## src/rtl/sv12_lrm_p0050_circ_to_radius.sv

```systemverilog
// Circumference-to-radius converter: r = circ / TWO_PI in unsigned fixed point.
// Sequential restoring divider retiring one quotient bit per clock, with
// valid/ready handshakes on both the operand and result sides.
module sv12_lrm_p0050_circ_to_radius #(
    parameter int unsigned    W      = 16,
    parameter int unsigned    FRAC   = 8,
    parameter logic [W-1:0]   TWO_PI = W'(16'h0648)
) (
    input  logic         clk,
    input  logic         rst_n,
    input  logic         in_valid,
    output logic         in_ready,
    input  logic [W-1:0] circ_i,
    output logic         out_valid,
    input  logic         out_ready,
    output logic [W-1:0] r_o,
    output logic [W-1:0] rem_o,
    output logic         ovf_o
);

    localparam int unsigned QW = W + FRAC;
    localparam int unsigned CW = (QW > 1) ? $clog2(QW) : 1;

    // A zero divisor has no meaningful result; refuse to elaborate.
    if (TWO_PI == '0) begin : g_bad_two_pi
        $error("TWO_PI must be nonzero");
    end

    typedef enum logic [1:0] {
        S_IDLE = 2'd0,
        S_CALC = 2'd1,
        S_DONE = 2'd2
    } state_e;

    state_e          state_q, state_d;
    logic [QW-1:0]   dvd_q, dvd_d;
    logic [W-1:0]    prem_q, prem_d;
    // Holds the first QW-1 quotient bits; the last bit joins them at the final edge.
    logic [QW-2:0]   quo_q, quo_d;
    logic [CW-1:0]   cnt_q, cnt_d;
    logic            in_ready_q, in_ready_d;
    logic            out_valid_q, out_valid_d;
    logic [W-1:0]    r_q, r_d;
    logic [W-1:0]    rem_q, rem_d;
    logic            ovf_q, ovf_d;

    logic [W:0]      rem_shift;
    logic [W-1:0]    rem_sub;
    logic            take;
    logic [QW-1:0]   quo_next;
    logic            quo_hi;

    // State and datapath registers.
    always_ff @(posedge clk or negedge rst_n) begin
        if (!rst_n) begin
            state_q     <= S_IDLE;
            dvd_q       <= '0;
            prem_q      <= '0;
            quo_q       <= '0;
            cnt_q       <= '0;
            in_ready_q  <= 1'b0;
            out_valid_q <= 1'b0;
            r_q         <= '0;
            rem_q       <= '0;
            ovf_q       <= 1'b0;
        end else begin
            state_q     <= state_d;
            dvd_q       <= dvd_d;
            prem_q      <= prem_d;
            quo_q       <= quo_d;
            cnt_q       <= cnt_d;
            in_ready_q  <= in_ready_d;
            out_valid_q <= out_valid_d;
            r_q         <= r_d;
            rem_q       <= rem_d;
            ovf_q       <= ovf_d;
        end
    end

    // Next-state, divider step and registered-output logic.
    always_comb begin
        state_d     = state_q;
        dvd_d       = dvd_q;
        prem_d      = prem_q;
        quo_d       = quo_q;
        cnt_d       = cnt_q;
        in_ready_d  = in_ready_q;
        out_valid_d = out_valid_q;
        r_d         = r_q;
        rem_d       = rem_q;
        ovf_d       = ovf_q;

        rem_shift = {prem_q, dvd_q[QW-1]};
        take      = (rem_shift >= {1'b0, TWO_PI});
        rem_sub   = W'(rem_shift - {1'b0, TWO_PI});
        quo_next  = {quo_q, take};
        quo_hi    = |quo_next[QW-1:W];

        case (state_q)
            S_IDLE: begin
                in_ready_d = 1'b1;
                if (in_valid && in_ready_q) begin
                    dvd_d      = {circ_i, {FRAC{1'b0}}};
                    prem_d     = '0;
                    quo_d      = '0;
                    cnt_d      = CW'(QW - 1);
                    in_ready_d = 1'b0;
                    state_d    = S_CALC;
                end
            end
            S_CALC: begin
                dvd_d  = {dvd_q[QW-2:0], 1'b0};
                prem_d = take ? rem_sub : W'(rem_shift);
                quo_d  = quo_next[QW-2:0];
                cnt_d  = cnt_q - CW'(1);
                if (cnt_q == '0) begin
                    r_d         = quo_hi ? '1 : quo_next[W-1:0];
                    ovf_d       = quo_hi;
                    rem_d       = take ? rem_sub : W'(rem_shift);
                    out_valid_d = 1'b1;
                    state_d     = S_DONE;
                end
            end
            S_DONE: begin
                if (out_ready) begin
                    out_valid_d = 1'b0;
                    in_ready_d  = 1'b1;
                    state_d     = S_IDLE;
                end
            end
            default: begin
                state_d = S_IDLE;
            end
        endcase
    end

    assign in_ready  = in_ready_q;
    assign out_valid = out_valid_q;
    assign r_o       = r_q;
    assign rem_o     = rem_q;
    assign ovf_o     = ovf_q;

endmodule

```

## config.mk

```make
export PLATFORM = ihp-sg13g2
export DESIGN_NAME = sv12_lrm_p0050_circ_to_radius
export DESIGN_NICKNAME = d
export VERILOG_FILES = /design/src/rtl/sv12_lrm_p0050_circ_to_radius.sv
export SDC_FILE = /design/constraint.sdc
export NUM_CORES = 1
export LEC_CHECK = 0
export ABC_CLOCK_PERIOD_IN_PS = 2300
export BUFFER_PORTS_ARGS = -buffer_cell sg13g2_buf_2
export CAP_MARGIN = 10
export CORE_UTILIZATION = 45
export DETAILED_ROUTE_END_ITERATION = 16
export GPL_TIMING_DRIVEN = 0
export MAX_ROUTING_LAYER = Metal4
export PLACE_DENSITY = 0.66
export SKIP_CTS_REPAIR_TIMING = 1
export SLEW_MARGIN = 20
export SYNTH_ARGS = -nofsm -noshare
export SYNTH_HDL_FRONTEND = slang
export SYNTH_SLANG_ARGS = --single-unit
```

## constraint.sdc

```tcl
create_clock -name clk -period 2.3 [get_ports clk]
set_input_delay 0.115 -clock clk [delete_from_list [all_inputs] [get_ports clk]]
set_output_delay 0.115 -clock clk [all_outputs]
set_load 0.01 [all_outputs]
```

==> results of run 1 <==
final timing paths:
path / start / slack [ns] / endpoint
hold / removal: circ_i[5] / 0.06 / dvd_q[13]$_DFFE_PN0P_
max in group asynchronous: rst_n / 1.62 / quo_q[5]$_DFFE_PN0P_
setup / recovery: prem_q[2]$_DFFE_PN0P_ / 0.66 / rem_o[4]$_DFFE_PN0P_
min in group asynchronous: rst_n / 0.29 / rem_o[2]$_DFFE_PN0P_
hold reg to reg: rem_o[8]$_DFFE_PN0P_ / 0.28 / rem_o[8]$_DFFE_PN0P_
setup reg to reg: prem_q[2]$_DFFE_PN0P_ / 0.66 / rem_o[4]$_DFFE_PN0P_
cell type report:
type | count | area, µm²
fillers | 940 | 7800
flip-flops and latches | 97 | 4750
multi-input cells | 222 | 2590
repair buffers | 94 | 798
clock buffers | 17 | 392
inverters | 67 | 365
plain buffers | 27 | 307
clock inverters | 15 | 81.6
sequential cells by signal, summed over array words and instances, names as in the netlist:
| signal | flops |
|---|---|
| quo_q | 23 |
| dvd_q | 16 |
| prem_q | 16 |
| r_o | 16 |
| rem_o | 16 |
| cnt_q | 5 |
| state_q | 2 |
| in_ready | 1 |
| out_valid | 1 |
| ovf_o | 1 |
stage by stage:
stage	util [%]	instance area, µm²
2_1_floorplan	-	8010
3_3_place_gp	49.8	8500
3_5_place_dp	51.4	8780
4_1_cts	54.2	9250
5_1_grt	54.3	9290
6_report	54.3	9290
synth_stat cells, drive strengths merged:
master / instances / area (µm²)
buf: 27 / 307
a221oi: 4 / 58.1
and2: 6 / 56.2
a21o: 4 / 50.8
a22oi: 49 / 532
inv: 67 / 365
or2: 4 / 36.3
nor2: 9 / 65.3
nand2b: 5 / 45.4
nand4: 1 / 10.9
mux2: 43 / 780
a21oi: 15 / 142
or3: 4 / 50.8
nand3b: 2 / 25.4
dfrbpq: 97 / 4750
or4: 2 / 29.0
nand2: 22 / 167
nor3: 7 / 70.8
and3: 3 / 38.1
nand3: 6 / 54.4
nor2b: 3 / 27.2
nor4: 4 / 54.4
xnor2: 6 / 87.1
o21ai: 23 / 209
per-layer routing:
| metal | GRT usage (%) | part of all wire [%] |
|---|---|---|
| Metal5 | - | 0 |
| Metal2 | 18.5 | 55 |
| Metal4 | 0 | 1.8 |
| Metal3 | 10.8 | 43 |
report_power, final:
group,switching [mW],internal [mW],total [mW]
registers,0.349,3.33,3.68
clock network,0.427,0.545,0.972
logic,0.860,0.895,1.76
cell families (layout without fill, tap and decap cells):
family / after synthesis / in the layout / synth area share (%)
xor gates and xnor gates: 6 / 6 / 1.09
DFF: 97 / 97 / 59.3
AOI/OAI and AO/OA: 95 / 95 / 12.4
muxes: 43 / 43 / 9.74
buffers and inverters: 94 / 220 / 8.38
and+or+nand+nor: 78 / 78 / 9.13
worst register-to-register path: cells and delay by family, from the launching register on:
kind,cells,stage delay (ns)
muxes,1,0.18
buffers and inverters,4,0.53
DFF,1,0.25
AOI/OAI and AO/OA,1,0.14
and+or+nand+nor,3,0.43
==> run_results.csv, run 1 <==
group,metric,value,unit
drt,wirelength_metal2,7930,µm
logic_synthesis,synth_area,8010,µm²
floorplanning,coreArea,17100,µm²
layout,layout_commonest_cell,"dfrbpq_1",
drt,wl,14400,µm
grt,antenna_found_initial,0,
logic_synthesis,ys_warn_count,1,
drt,drt_iter0_drc,162,
floorplanning,start_util,46.9,%
grt,grt_overflow_total,0,
layout,layoutNonFillerInstCount,539,
timing,tightest_slew,0.260,ns
timing,whs,0.0586,ns
worst_setup_path,worstPathMaxFanout,8,
timing,tns,0,ns
grt,track_usage,9.85,%
clocking,htree_levels,4,
timing,period_minus_slack,1.64,ns
timing,worst_slack,0.658,ns
drt,wl_metal3,6190,µm
grt,grt_pass1_wl,23000,µm
logic_synthesis,synth_seq_cells,97,
layout,final_cell_mix,"dfrbpq_1, inv_1, buf_2",
run_status,outcome,"complete, but fails checks",
worst_setup_path,crit_path_end_kind,"flop",
grt,grt_pass1_vias,3517,
drt,ant_nets,0,
layout,final_nets,546,
timing,drv_fanout,1,
worst_setup_path,r2r_cells,9,
timing,fin_skew,0.00304,ns
worst_setup_path,crit_path_start_kind,"flop",
clocking,cts_root_buf,"buf_4",
timing,fmax,609,MHz
placed_design,dp_hpwl,10800,µm
clocking,numCtsBuffers,17,
run_status,failed_checks,"max-fanout violations",
drt,num_vias,3343,
clocking,clockBufferDepth,2,
worst_setup_path,crit_cells,9,
timing,setup_viol,0,
worst_setup_path,worstPathRequired,2.52,ns
worst_setup_path,worstPathCellList,"or3_1 > buf_4 > buf_1 > a22oi_1 > buf_4 > buf_1 > and2_2 > mux2_1 > nor2_1",
floorplanning,die-width,168,µm
floorplanning,tap_cells,0,
logic_synthesis,synth_fp_nets,433,
worst_setup_path,cp_top_family,"buffers and inverters",
logic_synthesis,postSynthAreaPerCell,19.4,µm²
floorplanning,die_h,168,µm
placed_design,gp_congestion,0.577,
timing,maxSlewViolCount,0,
power,leakage,540,nW
floorplanning,fp.dieArea,28400,µm²
timing,hold_viol_final,0,
timing,max_slew_margin,89.6,%
min_path,hold_path_class,"in -> reg",
placed_design,place_inst,505,
timing,period_share,71.4,%
floorplanning,num_rows,34,
layout,syn2layout_area_growth,15.9,%
drt,routedWlPerCell,26.7,µm
worst_setup_path,critPathArrivalTime,1.86,ns
drt,dr_wl_metal4,265,µm
logic_synthesis,yosysSeqAreaShare,59.3,%
flow_run,maxCapViolCount,0,
worst_setup_path,critPathBufInv,4,
power,ir_drop,3840,µV
floorplanning,io_pins,55,
clocking,path_clk_slew,0.04,ns
grt,grt_max_degree,17,
placed_design,portBuffers,54,
placed_design,place_ws,0.694,ns
worst_setup_path,slowest_delay,0.25,ns
power,power,6.41,mW
logic_synthesis,ys_types,32,
worst_setup_path,crit_type,"reg -> reg",
layout,drive_above_1_share,17.8,%
clocking,clock_latency,0.34,ns
logic_synthesis,syn_inst,413,
clocking,clock_sink_count,97,
drt,dr.pass1.iters,4,
min_path,hold_depth,3,
drt,drc,0,
layout,antenna_cells,0,
timing,rsz0062_at_grt,"no",
power,powerDensity,690,nW/µm²
clocking,cts_tree,"built",
worst_setup_path,cp_slowest_cell,"dfrbpq_1",
drt,vias_per_cell,6.20,
(Power assumes the default switching activity.)
==> run 2: changes to the inputs <==
--- a/config.mk
+++ b/config.mk
@@ -5,14 +5,14 @@
 export SDC_FILE = /design/constraint.sdc
 export NUM_CORES = 1
 export LEC_CHECK = 0
-export ABC_CLOCK_PERIOD_IN_PS = 2300
+export ABC_CLOCK_PERIOD_IN_PS = 1450
 export BUFFER_PORTS_ARGS = -buffer_cell sg13g2_buf_2
 export CAP_MARGIN = 10
 export CORE_UTILIZATION = 45
 export DETAILED_ROUTE_END_ITERATION = 16
 export GPL_TIMING_DRIVEN = 0
 export MAX_ROUTING_LAYER = Metal4
-export PLACE_DENSITY = 0.66
+export PLACE_DENSITY = 0.69
 export SKIP_CTS_REPAIR_TIMING = 1
 export SLEW_MARGIN = 20
 export SYNTH_ARGS = -nofsm -noshare
==> constraint.sdc (replaced) <==
create_clock -name clk -period 1.45 [get_ports clk]
set_input_delay 0.0725 -clock clk [delete_from_list [all_inputs] [get_ports clk]]
set_output_delay 0.0725 -clock clk [all_outputs]
set_load 0.01 [all_outputs]
==> run 2 against run 1 <==
Compared with the run above:
- the run still ends with max-fanout violations unresolved
- power is 60% higher
- sequential power rose by 58%
- wire length fell by 2.7%
- register-to-register slack worse by 0.60 ns
- critical path depth stayed put
- largest cell class unchanged
==> run_results.csv, run 2 (synthesized netlist as in run 1, its figures left out) <==
group,metric,value,unit
worst_setup_path,crit_type,"reg -> reg",
placed_design,portBuffers,54,
timing,period_minus_slack,1.39,ns
power,p_sw_share,25.1,%
worst_setup_path,crit_cells,9,
layout,layout_commonest_cell,"dfrbpq_1",
grt,antenna_found_initial,0,
layout,largest_reg_flops,23,
worst_setup_path,crit_path_end_kind,"flop",
grt,grt_overflow_total,0,
timing,period_share,96.1,%
run_status,failed_checks,"max-fanout violations",
timing,tightest_slew,0.260,ns
drt,dr.pass1.iters,4,
worst_setup_path,regToRegSetupSlack,0.06,ns
worst_setup_path,crit_start,"prem_q[2]$_DFFE_PN0P_",
worst_setup_path,slowest_delay,0.21,ns
grt,track_usage,9.55,%
min_path,hold_path_class,"in -> reg",
floorplanning,fp.dieArea,28400,µm²
layout,final_nets,559,
placed_design,gp_congestion,0.569,
power,powerDensity,1080,nW/µm²
grt,grt_pass1_vias,3508,
drt,drc,0,
layout,regMostFlops,"quo_q",
timing,setup_viol,0,
drt,drt_iter0_drc,182,
timing,drv_fanout,1,
clocking,path_clk_slew,0.04,ns
layout,syn2layout_area_growth,18.1,%
floorplanning,coreArea,17100,µm²
worst_setup_path,critPathArrivalTime,1.60,ns
timing,max_slew_margin,89.6,%
flow_run,maxCapViolCount,0,
clocking,clockBufferDepth,2,
layout,fillers,924,
floorplanning,start_util,46.9,%
layout,final_cell_mix,"dfrbpq_1, inv_1, buf_2",
floorplanning,tap_cells,0,
clocking,clock_sink_count,97,
drt,num_vias,3282,
worst_setup_path,cp_top_family,"buffers and inverters",
layout,antenna_cells,0,
worst_setup_path,worstPathCellList,"or3_1 > buf_4 > buf_2 > a22oi_1 > buf_4 > buf_8 > and2_2 > mux2_1 > nor2_1",
worst_setup_path,r2r_start,"prem_q[2]$_DFFE_PN0P_",
worst_setup_path,critPathBufInv,4,
worst_setup_path,crit_path_start_kind,"flop",
worst_setup_path,cp_slowest_cell,"dfrbpq_2",
clocking,numCtsBuffers,17,
grt,grt_pass1_wl,22400,µm
layout,drive_above_1_share,21.0,%
worst_setup_path,timing.critical_path.to,"rem_o[4]$_DFFE_PN0P_",
placed_design,dp_hpwl,10700,µm
clocking,clock_latency,0.34,ns
floorplanning,die-width,168,µm
grt,grt_max_degree,17,
worst_setup_path,worstPathMaxFanout,8,
timing,tns,0,ns
timing,fmax,717,MHz
power,p_seq_share,56.9,%
timing,fin_skew,0.00371,ns
worst_setup_path,r2r_end,"rem_o[4]$_DFFE_PN0P_",
worst_setup_path,r2r_cells,9,
clocking,htree_levels,4,
drt,ant_nets,0,
timing,whs,0.0201,ns
power,leakage,536,nW
power,ir_drop,7900,µV
drt,wl,14000,µm
worst_setup_path,worstPathRequired,1.66,ns
worst_setup_path,cp_common_cell,"buf_4",
clocking,cts_root_buf,"buf_4",
floorplanning,io_pins,55,
drt,routedWlPerCell,25.3,µm
timing,hold_viol_final,0,
power,p_switching,2.57,mW
run_status,outcome,"complete, but fails checks",
floorplanning,num_rows,34,
clocking,cts_tree,"built",
power,p_comb_share,28.2,%
power,power.internal,7.67,mW
timing,maxSlewViolCount,0,
drt,vias_per_cell,5.95,
floorplanning,die_h,168,µm
power,pwr-share-clk,14.9,%
-- run 2: cell types whose count changed in the layout (fill, tap and decap cells not counted), sizes merged --
cell / delta
buf: +12
dlygate4sd3: +1
-- run 2: final cells by class --
type                            instances  area [µm²]  area share (%)
Buffer                                 27         307            3.24
Inverter                               67         365            3.85
Sequential cell                        97        4760            50.3
Clock buffer                           17         392            4.14
Clock inverter                         15        81.6           0.863
Timing Repair Buffer                  107         960            10.1
Multi-Input combinational cell        222        2600            27.5
-- run 2: how the worst min path moves through the flow --
stage / startpoint / to / slack, ns / cells after the start
finish: circ_i[2] / dvd_q[10]$_DFFE_PN0P_ / 0.02 / 3
global route: circ_i[6] / dvd_q[14]$_DFFE_PN0P_ / 0.003 / 3
CTS: out_ready / state_q[1]$_DFFE_PN0P_ / -0.13 / 2
detailed placement: out_ready / state_q[1]$_DFFE_PN0P_ / 0.23 / 2
global placement: out_ready / state_q[1]$_DFFE_PN0P_ / 0.22 / 2
floorplan: out_ready / state_q[1]$_DFFE_PN0P_ / 0.15 / 1
-- run 2: power by group through the flow --
stage	combinational, mW	sequential (mW)	clock [mW]
final	2.89	5.82	1.53
after global routing	3.22	5.93	1.66
after global placement	2.60	5.84	0
after floorplan	1.86	5.79	0
after CTS	2.78	5.83	1.57
after detailed placement	2.76	5.87	0
-- run 2: per-stage QoR --
step | std cells | utilization [%] | power, mW | area (µm²) | setup slack (ns)
floorplan | 413 | - | 7.65 | 8010 | 0.326
global placement | 467 | 49.8 | 8.44 | 8500 | -0.0759
detailed placement | 505 | 51.4 | 8.63 | 8780 | -0.173
CTS | 537 | 54.2 | 10.2 | 9250 | -0.186
global route | 552 | 55.4 | 10.8 | 9460 | -0.00289
finish | 552 | 55.4 | 10.2 | 9460 | 0.0560
-- run 2: per-layer routing --
metal,GRT usage (%),routed length [µm],up-vias
Metal5,-,0,-
Metal4,0,206,0
Metal3,10.3,5970,43
Metal2,18.1,7810,1485
Metal1,-,-,1754
-- run 2: worst reg2reg max path, stage by stage, from the launching register on --
cell	delay [ns]
dfrbpq_2	0.21
or3_1	0.16
buf_4	0.08
buf_2	0.10
a22oi_1	0.13
buf_4	0.14
buf_8	0.08
and2_2	0.12
mux2_1	0.17
nor2_1	0.07
==> run 3: changes to the inputs <==
--- a/config.mk
+++ b/config.mk
@@ -8,11 +8,11 @@
 export ABC_CLOCK_PERIOD_IN_PS = 1450
 export BUFFER_PORTS_ARGS = -buffer_cell sg13g2_buf_2
 export CAP_MARGIN = 10
-export CORE_UTILIZATION = 45
+export CORE_UTILIZATION = 35
+export CTS_BUF_LIST = sg13g2_buf_16
 export DETAILED_ROUTE_END_ITERATION = 16
 export GPL_TIMING_DRIVEN = 0
 export MAX_ROUTING_LAYER = Metal4
-export PLACE_DENSITY = 0.69
 export SKIP_CTS_REPAIR_TIMING = 1
 export SLEW_MARGIN = 20
 export SYNTH_ARGS = -nofsm -noshare
==> run 3 against run 2 <==
Compared with the run above:
- the flow still finishes with violations (max-fanout violations)
- clock power grew 67%
- critical path depth did not move
- sequential power about the same
- highest routed layer unchanged
==> run_results.csv, run 3 (synthesized netlist as in run 1, its figures left out) <==
group,metric,value,unit
timing,drv_fanout,1,
drt,drc,0,
worst_setup_path,worstPathRequired,1.54,ns
worst_setup_path,cp_top_family,"buffers and inverters",
grt,grt_overflow_total,0,
floorplanning,start_util,36.1,%
worst_setup_path,crit_type,"reg -> reg",
drt,vias_per_cell,6.08,
worst_setup_path,critPathBufInv,4,
layout,antenna_cells,0,
drt,drt_iter0_drc,181,
layout,fillers,1320,
flow_run,maxCapViolCount,0,
placed_design,portBuffers,54,
worst_setup_path,cp_common_cell,"buf_4",
grt,grt_pass1_wl,23300,µm
layout,final_cell_mix,"dfrbpq_1, inv_1, buf_2",
layout,fin_util,44.1,%
grt,track_usage,8.19,%
floorplanning,tap_cells,0,
clocking,clockBufferDepth,2,
worst_setup_path,critPathArrivalTime,1.48,ns
worst_setup_path,regToRegSetupSlack,0.06,ns
timing,fin_skew,0.00358,ns
floorplanning,num_rows,39,
timing,whs,0.0378,ns
clocking,numCtsBuffers,17,
worst_setup_path,crit_path_end_kind,"flop",
timing,hold_viol_final,0,
clocking,clock_latency,0.21,ns
clocking,path_clk_slew,0.03,ns
clocking,clock_sink_count,97,
run_status,failed_checks,"max-fanout violations",
drt,routedWlPerCell,27.3,µm
layout,drive_above_1_share,21.4,%
worst_setup_path,crit_path_start_kind,"flop",
worst_setup_path,r2r_end,"rem_o[4]$_DFFE_PN0P_",
worst_setup_path,cp_slowest_cell,"dfrbpq_2",
worst_setup_path,crit_cells,9,
clocking,htree_levels,4,
drt,dr.pass1.iters,4,
timing,period_share,95.8,%
worst_setup_path,crit_start,"prem_q[3]$_DFFE_PN0P_",
worst_setup_path,worstPathCellList,"or3_1 > buf_4 > buf_2 > a22oi_1 > buf_4 > buf_4 > and2_2 > mux2_1 > nor2_1",
timing,period_minus_slack,1.39,ns
worst_setup_path,worstPathMaxFanout,8,
power,ir_drop,10700,µV
floorplanning,die-width,186,µm
timing,setup_viol,0,
placed_design,gp_congestion,0.567,
clocking,cts_tree,"built",
grt,antenna_found_initial,0,
worst_setup_path,slowest_delay,0.21,ns
placed_design,dp_hpwl,11200,µm
layout,final_nets,554,
power,powerDensity,1160,nW/µm²
run_status,outcome,"complete, but fails checks",
worst_setup_path,timing.critical_path.to,"rem_o[4]$_DFFE_PN0P_",
timing,maxSlewViolCount,0,
drt,num_vias,3327,
layout,layout_commonest_cell,"dfrbpq_1",
layout,regMostFlops,"quo_q",
drt,wl,14900,µm
worst_setup_path,r2r_cells,9,
clocking,cts_root_buf,"buf_16",
drt,ant_nets,0,
grt,grt_max_degree,17,
floorplanning,fp.dieArea,34700,µm²
timing,fmax,720,MHz
floorplanning,io_pins,55,
power,leakage,840,nW
grt,grt_pass1_vias,3511,
layout,syn2layout_area_growth,22.2,%
floorplanning,coreArea,22200,µm²
floorplanning,die_h,186,µm
timing,max_slew_margin,89.3,%
worst_setup_path,r2r_start,"prem_q[3]$_DFFE_PN0P_",
layout,largest_reg_flops,23,
min_path,hold_path_class,"in -> reg",
timing,tightest_slew,0.268,ns
run 3: power by group:
group	total [mW]	internal, mW	switching (mW)
clock	2.55	1.72	0.823
combinational	2.92	1.51	1.41
sequential	5.84	5.30	0.544
run 3: per-stage QoR:
stage / TNS (ns) / power (mW) / setup WS [ns] / instance area (µm²) / instances
global placement: -7.46 / 8.48 / -0.0971 / 8500 / 467
CTS: -5.34 / 11.3 / -0.180 / 9630 / 536
finish: 0 / 11.3 / 0.0611 / 9790 / 547
global route: -0.00386 / 11.9 / -0.00386 / 9790 / 547
floorplan: 0 / 7.65 / 0.326 / 8010 / 413
detailed placement: -4.85 / 8.67 / -0.158 / 8770 / 504
run 3: final cells by class:
| type | count | area [µm²] | share of cell area (%) |
|---|---|---|---|
| multi-input combinational | 222 | 2600 | 26.5 |
| sequential | 97 | 4760 | 48.6 |
| clock inverter | 15 | 81.6 | 0.834 |
| clock buffer | 17 | 771 | 7.87 |
| inverter | 67 | 365 | 3.72 |
| buffer | 27 | 307 | 3.13 |
| timing repair buffer | 102 | 914 | 9.34 |
run 3: worst min-delay path by stage:
stage / startpoint / endpoint / slack, ns / cells after the start
final: circ_i[0] / dvd_q[8]$_DFFE_PN0P_ / 0.04 / 3
after floorplan: out_ready / state_q[1]$_DFFE_PN0P_ / 0.15 / 1
after global placement: out_ready / state_q[1]$_DFFE_PN0P_ / 0.22 / 2
after CTS: out_ready / state_q[1]$_DFFE_PN0P_ / -0.01 / 2
after global routing: circ_i[0] / dvd_q[8]$_DFFE_PN0P_ / 0.04 / 3
after detailed placement: out_ready / state_q[1]$_DFFE_PN0P_ / 0.23 / 2
run 3: per-layer routing:
| metal | global-route usage (%) | up-vias | wire length, µm |
|---|---|---|---|
| Metal1 | - | 1740 | - |
| Metal2 | 14.9 | 1531 | 8080 |
| Metal3 | 9.34 | 56 | 6560 |
| Metal4 | 0 | 0 | 269 |
| Metal5 | - | - | 0 |
run 3: worst register-to-register path, delay by kind of cell (launching register included):
kind	cells	stage delay (ns)
buf+inv	4	0.42
simple gates	3	0.35
flops	1	0.21
mux	1	0.17
compound gates	1	0.12
